<file path="src/rtl/demux_2out_32data_buf.sv">
// demux_2out_32data_buf: buffered 1-to-2 valid/ready demux with a small FIFO per output channel.
// Define DEMUX_ROUTE_CNT_EN to add per-channel 16-bit accepted-word counters (route_cnt_0/1).
module demux_2out_32data_buf #(
   parameter int WIDTH = 32,
   parameter int DEPTH = 2,
   parameter int PTR_W = 1
) (
   input  logic             clk,
   input  logic             rst,
   input  logic             in_valid,
   output logic             in_ready,
   input  logic             in_select,
   input  logic [WIDTH-1:0] in_data,
   output logic             out_0_valid,
   input  logic             out_0_ready,
   output logic [WIDTH-1:0] out_0_data,
   output logic             out_1_valid,
   input  logic             out_1_ready,
   output logic [WIDTH-1:0] out_1_data,
   output logic [PTR_W:0]   out_0_count,
   output logic [PTR_W:0]   out_1_count
`ifdef DEMUX_ROUTE_CNT_EN
   ,
   output logic [15:0]      route_cnt_0,
   output logic [15:0]      route_cnt_1
`endif
);
   localparam logic [PTR_W:0] full_cnt = (PTR_W+1)'(DEPTH);
   logic [1:0]            push, pop, out_ready;
   logic [1:0][PTR_W:0]   cnt;
   logic [1:0][WIDTH-1:0] head;
   assign out_ready = {out_1_ready, out_0_ready};
   // Registered count only: a same-cycle pop never reopens a full channel.
   assign in_ready  = !rst && ((in_select ? cnt[1] : cnt[0]) < full_cnt);
   assign push      = {2{in_valid & in_ready}} & {in_select, !in_select};
   for (genvar c = 0; c < 2; c++) begin : g_ch
      logic [WIDTH-1:0] mem [DEPTH];
      logic [PTR_W-1:0] wr_ptr, rd_ptr;
      logic [PTR_W:0]   count;
      assign cnt[c]  = count;
      assign pop[c]  = (count != '0) && out_ready[c];
      assign head[c] = (count != '0) ? mem[rd_ptr] : '0;
      always_ff @(posedge clk or posedge rst)
         if (rst) begin
            wr_ptr <= '0;
            rd_ptr <= '0;
            count  <= '0;
         end else begin
            if (push[c]) wr_ptr <= wr_ptr + 1'b1;
            if (pop[c]) rd_ptr <= rd_ptr + 1'b1;
            count <= count + {{PTR_W{1'b0}}, push[c]} - {{PTR_W{1'b0}}, pop[c]};
         end
      always_ff @(posedge clk)
         if (push[c]) mem[wr_ptr] <= in_data;
   end
   assign out_0_valid = cnt[0] != '0;
   assign out_1_valid = cnt[1] != '0;
   assign out_0_data  = head[0];
   assign out_1_data  = head[1];
   assign out_0_count = cnt[0];
   assign out_1_count = cnt[1];
`ifdef DEMUX_ROUTE_CNT_EN
   always_ff @(posedge clk or posedge rst)
      if (rst) begin
         route_cnt_0 <= '0;
         route_cnt_1 <= '0;
      end else begin
         if (push[0]) route_cnt_0 <= route_cnt_0 + 1'b1;
         if (push[1]) route_cnt_1 <= route_cnt_1 + 1'b1;
      end
`endif
endmodule

</file>
<file path="config.mk">
export PLATFORM = asap7
export DESIGN_NAME = demux_2out_32data_buf
export DESIGN_NICKNAME = d
export VERILOG_FILES = /design/src/rtl/demux_2out_32data_buf.sv
export SDC_FILE = /design/constraint.sdc
export NUM_CORES = 1
export LEC_CHECK = 0
export BUFFER_PORTS_ARGS = -buffer_cell BUFx2_ASAP7_75t_R
export CORE_AREA = 1.5 1.5 18.9 12.2
export CORNER = TC
export CTS_CLUSTER_DIAMETER = 8
export DETAILED_ROUTE_END_ITERATION = 8
export DIE_AREA = 0 0 20.4 13.7
export PLACE_DENSITY_LB_ADDON = 0.25
export SETUP_SLACK_MARGIN = 2.0
export SYNTH_ARGS = -nofsm -noshare
export SYNTH_HDL_FRONTEND = slang
export SYNTH_SLANG_ARGS = --single-unit
</file>
<file path="constraint.sdc">
# times in ps, capacitances in fF
create_clock -name clk -period 226 [get_ports clk]
set_clock_uncertainty 20 [all_clocks]
set_input_delay 0 -clock clk [delete_from_list [all_inputs] [get_ports clk]]
set_output_delay 0 -clock clk [all_outputs]
set_load 1 [all_outputs]
</file>
==> impl_results.html <==
<table>
<tr><th>Metric</th><th>Value</th></tr>
<tr><th colspan="2">Outcome</th></tr>
<tr><td>Result of the run</td><td>finished with violations</td></tr>
<tr><td>Violations in the final reports</td><td>negative setup slack</td></tr>
<tr><th colspan="2">Clock network</th></tr>
<tr><td>Library cell used as clock root buffer</td><td>BUFx4_ASAP7_75t_R</td></tr>
<tr><td>H-tree levels</td><td>4</td></tr>
<tr><td>Clock buffer depth</td><td>2</td></tr>
<tr><td>Clock tree from TritonCTS</td><td>built</td></tr>
<tr><td>CTS buffer count</td><td>17</td></tr>
<tr><td>Clock insertion delay at the later pin of the skew report</td><td>84 ps</td></tr>
<tr><td>Clock-pin slew reported for the worst setup and hold paths after clock tree synthesis</td><td>17 ps</td></tr>
<tr><td>Clock sinks</td><td>136</td></tr>
<tr><th colspan="2">Global route</th></tr>
<tr><td>Remaining global-route overflow</td><td>0</td></tr>
<tr><td>Total global routing track utilization</td><td>10.2%</td></tr>
<tr><td>Pin count of the biggest net entering global routing</td><td>53</td></tr>
<tr><td>First-pass GRT wire length</td><td>3650 um</td></tr>
<tr><td>Vias in the first global route</td><td>7,095</td></tr>
<tr><th colspan="2">Power and ir drop</th></tr>
<tr><td>Sw power</td><td>1360 uW</td></tr>
<tr><td>Switching part of the total</td><td>32.7%</td></tr>
<tr><td>Overall power of the completed layout</td><td>4160 uW</td></tr>
<tr><td>Share of power burned in registers</td><td>41.4%</td></tr>
<tr><td>Relative contribution of combinational cells to total power</td><td>41.3%</td></tr>
<tr><td>Leak</td><td>0.142 uW</td></tr>
<tr><td>Cell-internal power</td><td>2800 uW</td></tr>
<tr><td>Part of the power in the clock network</td><td>17.3%</td></tr>
<tr><td>Worst-case vdd ir drop</td><td>0.00915 V</td></tr>
<tr><td>Ratio of total power to cell area</td><td>30,600 nW/um^2</td></tr>
<tr><th colspan="2">Drt</th></tr>
<tr><td>Routed length per instance</td><td>2.16 um</td></tr>
<tr><td>Count of routing violations after the opening detailed-route iteration</td><td>191</td></tr>
<tr><td>Routed M2 length</td><td>924 um</td></tr>
<tr><td>M4 wirelength from detailed routing</td><td>316 um</td></tr>
<tr><td>M3 wirelength from detailed routing</td><td>1130 um</td></tr>
<tr><td>DR vias</td><td>7,590</td></tr>
<tr><td>DR pass1 iterations</td><td>4</td></tr>
<tr><td>Remaining number of nets flagged by the antenna check after routing</td><td>0</td></tr>
<tr><td>Remaining routing DRC violations</td><td>0</td></tr>
<tr><td>Drt via density</td><td>6.75</td></tr>
<tr><td>Total Routed Length</td><td>2440 um</td></tr>
<tr><th colspan="2">Synth</th></tr>
<tr><td>Average instance area after synthesis</td><td>0.134 um^2</td></tr>
<tr><td>Seq cells post-synth</td><td>136</td></tr>
<tr><td>Yosys Warn Count</td><td>1</td></tr>
<tr><td>Area of the mapped netlist</td><td>89.8 um^2</td></tr>
<tr><td>Register area share after synthesis</td><td>44.9%</td></tr>
<tr><td>Post-Syn Instances</td><td>670</td></tr>
<tr><td>Number of distinct standard cells referenced by the synthesized netlist</td><td>26</td></tr>
<tr><th colspan="2">Worst setup path</th></tr>
<tr><td>Source of the critical timing path</td><td>g_ch[0].rd_ptr$_DFFE_PP0P_</td></tr>
<tr><td>Beginning of the worst register-to-register path</td><td>out_0_count[1]$_DFF_PP0_</td></tr>
<tr><td>Crit path capture type</td><td>output pin</td></tr>
<tr><td>Arrival time at the worst endpoint</td><td>303 ps</td></tr>
<tr><td>Element type at the critical path start</td><td>register</td></tr>
<tr><td>Required arrival time at the worst endpoint</td><td>206 ps</td></tr>
<tr><td>Path depth of the worst reg2reg path</td><td>7</td></tr>
<tr><td>CP max FO</td><td>52</td></tr>
<tr><td>Setup Crit Path Kind</td><td>register to output pin</td></tr>
<tr><th colspan="2">Floorplan</th></tr>
<tr><td>Horizontal die dimension</td><td>20.4 um</td></tr>
<tr><td>Floorplan die area</td><td>279 um^2</td></tr>
<tr><td>Initial core utilization</td><td>49.0%</td></tr>
<tr><td>Area of the core</td><td>183 um^2</td></tr>
<tr><td>Vertical extent of the die</td><td>13.7 um</td></tr>
<tr><td>Io pins</td><td>109</td></tr>
<tr><td>Num rows</td><td>39</td></tr>
<tr><th colspan="2">Layout</th></tr>
<tr><td>Most common cell after layout, fill and taps aside</td><td>BUFx2_ASAP7_75t_R</td></tr>
<tr><td>Area growth from synthesis to final layout</td><td>51.5%</td></tr>
<tr><td>Highest-count cells in the layout ignoring fill and taps</td><td>225 x BUFx2_ASAP7_75t_R, 128 x DFFHQNx1_ASAP7_75t_R, 88 x BUFx3_ASAP7_75t_R</td></tr>
<tr><td>Number of antenna cells inserted</td><td>0</td></tr>
<tr><td>Layout cell share with drive strength beyond 1</td><td>64.3%</td></tr>
<tr><td>Final-stage net count</td><td>1,072</td></tr>
<tr><th colspan="2">Timing</th></tr>
<tr><td>Max Freq</td><td>3100 MHz</td></tr>
<tr><td>Rel. slew slack</td><td>63.4%</td></tr>
<tr><td>Final setup vio count</td><td>200</td></tr>
<tr><td>Time the final worst path needs with I/O delays and setup</td><td>323 ps</td></tr>
<tr><td>Number of hold violations in the final report</td><td>0</td></tr>
<tr><td>Final worst slack</td><td>-96.9 ps</td></tr>
<tr><td>Number of slew-limit violations in the final report</td><td>0</td></tr>
<tr><td>Fin crit share</td><td>143%</td></tr>
<tr><td>Worst Max-Slew Pin Slew</td><td>117 ps</td></tr>
<tr><td>Setup TNS</td><td>-10,864 ps</td></tr>
<tr><td>Unrepaired setup endpoints after global routing</td><td>yes</td></tr>
<tr><th colspan="2">Placement</th></tr>
<tr><td>Gpl congestion</td><td>0.532</td></tr>
<tr><td>Port Buf Inserts</td><td>108</td></tr>
<tr><td>Setup Slack @ Placement</td><td>-28.4 ps</td></tr>
<tr><td>Post-DP HPWL</td><td>1320 um</td></tr>
<tr><th colspan="2">Run</th></tr>
<tr><td>Maximum Capacitance Violations</td><td>0</td></tr>
<tr><th colspan="2">Min path</th></tr>
<tr><td>Worst hold stages</td><td>7</td></tr>
<tr><td>Tightest Hold Check Type</td><td>primary input to register</td></tr>
<tr><td>Worst Hold Launch</td><td>in_data[24]</td></tr>
</table>
==> cells by family (layout without fill, tap and decap cells) <==
| logic type | Yosys count | in the layout | synth area share, % |
|---|---|---|---|
| other | 1 | 8 | 0.0487 |
| AO/OA/AOI/OAI | 197 | 197 | 22.4 |
| flip-flops | 136 | 136 | 44.9 |
| XOR/XNOR | 6 | 6 | 1.07 |
| AND/OR/NAND/NOR | 210 | 210 | 21.0 |
| buffers and inverters | 120 | 490 | 10.5 |
==> state kept, by name, indices dropped and copies added (netlist names) <==
signal       cells
g_ch.rd_ptr      2
out_0_count      2
out_1_count      2
g_ch.mem       128
g_ch.wr_ptr      2
==> worst paths after layout <==
kind	slack [ps]	endpoint
max	-97	out_0_data[18]
min	5	g_ch[1].mem[0][24]$_DFFE_PP_
max reg2reg	-75	g_ch[0].mem[1][0]$_DFFE_PP_
min reg2reg	46	g_ch[1].mem[1][0]$_DFFE_PP_
max in group asynchronous	121	g_ch[0].rd_ptr$_DFFE_PP0P_
min in group asynchronous	9	out_1_count[1]$_DFF_PP0_
==> timing repair <==
action / 4_1_cts / 5_1_grt
hold buffers: 187 / 2
gates cloned: 25 / 5
setup buffers: 22 / 15
gates resized for setup: 188 / 78
endpoints found under the hold margin: 144 / 1
pin swaps: 7 / 24
endpoints found under the setup margin: 198 / 203
==> layout make-up <==
type,instances,area (um^2)
well taps,78,2.27
flip-flops and latches,136,40.4
multi-input cells,413,46.2
clock inverters,12,1.09
tie cells,8,0.350
inverters,72,3.30
repair buffers,386,38.4
fillers,773,47.1
clock buffers,20,4.08
==> per-stage QoR <==
stage / cell area (um^2) / util, % / std cells / hold slack (ps)
floorplan: 94.2 / - / 677 / -33.2
global placement: 101 / 55.4 / 849 / -6.52
detailed placement: 101 / 55.4 / 849 / -6.80
CTS: 131 / 71.7 / 1114 / 1.04
global route: 136 / 74.3 / 1125 / 1.26
finish: 136 / 74.3 / 1125 / 5.13
==> cell usage after synthesis <==
master	number	area, um^2
AOI21x1_ASAP7_75t_R	1	0.117
AO21x1_ASAP7_75t_R	66	5.77
BUFx3_ASAP7_75t_R	9	0.787
INVx2_ASAP7_75t_R	1	0.0583
OA21x2_ASAP7_75t_R	66	6.74
DFFASRHQNx1_ASAP7_75t_R	8	3.03
AND4x1_ASAP7_75t_R	2	0.204
INVx4_ASAP7_75t_R	1	0.0875
AND2x2_ASAP7_75t_R	2	0.175
NOR2x1_ASAP7_75t_R	67	5.86
OR5x1_ASAP7_75t_R	2	0.233
TIEHIx1_ASAP7_75t_R	1	0.0437
OR3x1_ASAP7_75t_R	1	0.0875
AND5x2_ASAP7_75t_R	2	0.583
INVx3_ASAP7_75t_R	1	0.0729
NAND2x1_ASAP7_75t_R	132	11.5
BUFx6f_ASAP7_75t_R	5	0.729
BUFx12f_ASAP7_75t_R	11	2.89
XNOR2x2_ASAP7_75t_R	6	0.962
INVx1_ASAP7_75t_R	69	3.02
OR4x1_ASAP7_75t_R	1	0.102
BUFx2_ASAP7_75t_R	20	1.46
OA211x2_ASAP7_75t_R	64	7.46
BUFx4f_ASAP7_75t_R	3	0.350
AND3x1_ASAP7_75t_R	1	0.0875
DFFHQNx1_ASAP7_75t_R	128	37.3
==> critical path, stage by stage (launching register included) <==
cell                     delay [ps]
DFFASRHQNx1_ASAP7_75t_R          66
BUFx10_ASAP7_75t_R               36
NAND2x1_ASAP7_75t_R              31
OA211x2_ASAP7_75t_R              34
BUFx3_ASAP7_75t_R                19
==> power by group through the flow <==
stage / logic, uW / clock network, uW / registers (uW)
after global routing: 1790 / 745 / 1740
after detailed placement: 1380 / 0 / 1690
after CTS: 1620 / 720 / 1680
after floorplan: 1170 / 0 / 1670
after global placement: 1350 / 0 / 1680
final: 1710 / 720 / 1720
==> routing by layer <==
metal | global-route usage (%) | vias to the layer above | share of wire [%]
M6 | 0 | 0 | 0
M1 | - | 2901 | -
M3 | 19.5 | 532 | 47
M7 | 0 | - | 0
M4 | 3.61 | 71 | 13
M2 | 24.2 | 4086 | 38
M5 | 2.51 | 0 | 2.5
(Power assumes the default switching activity.)
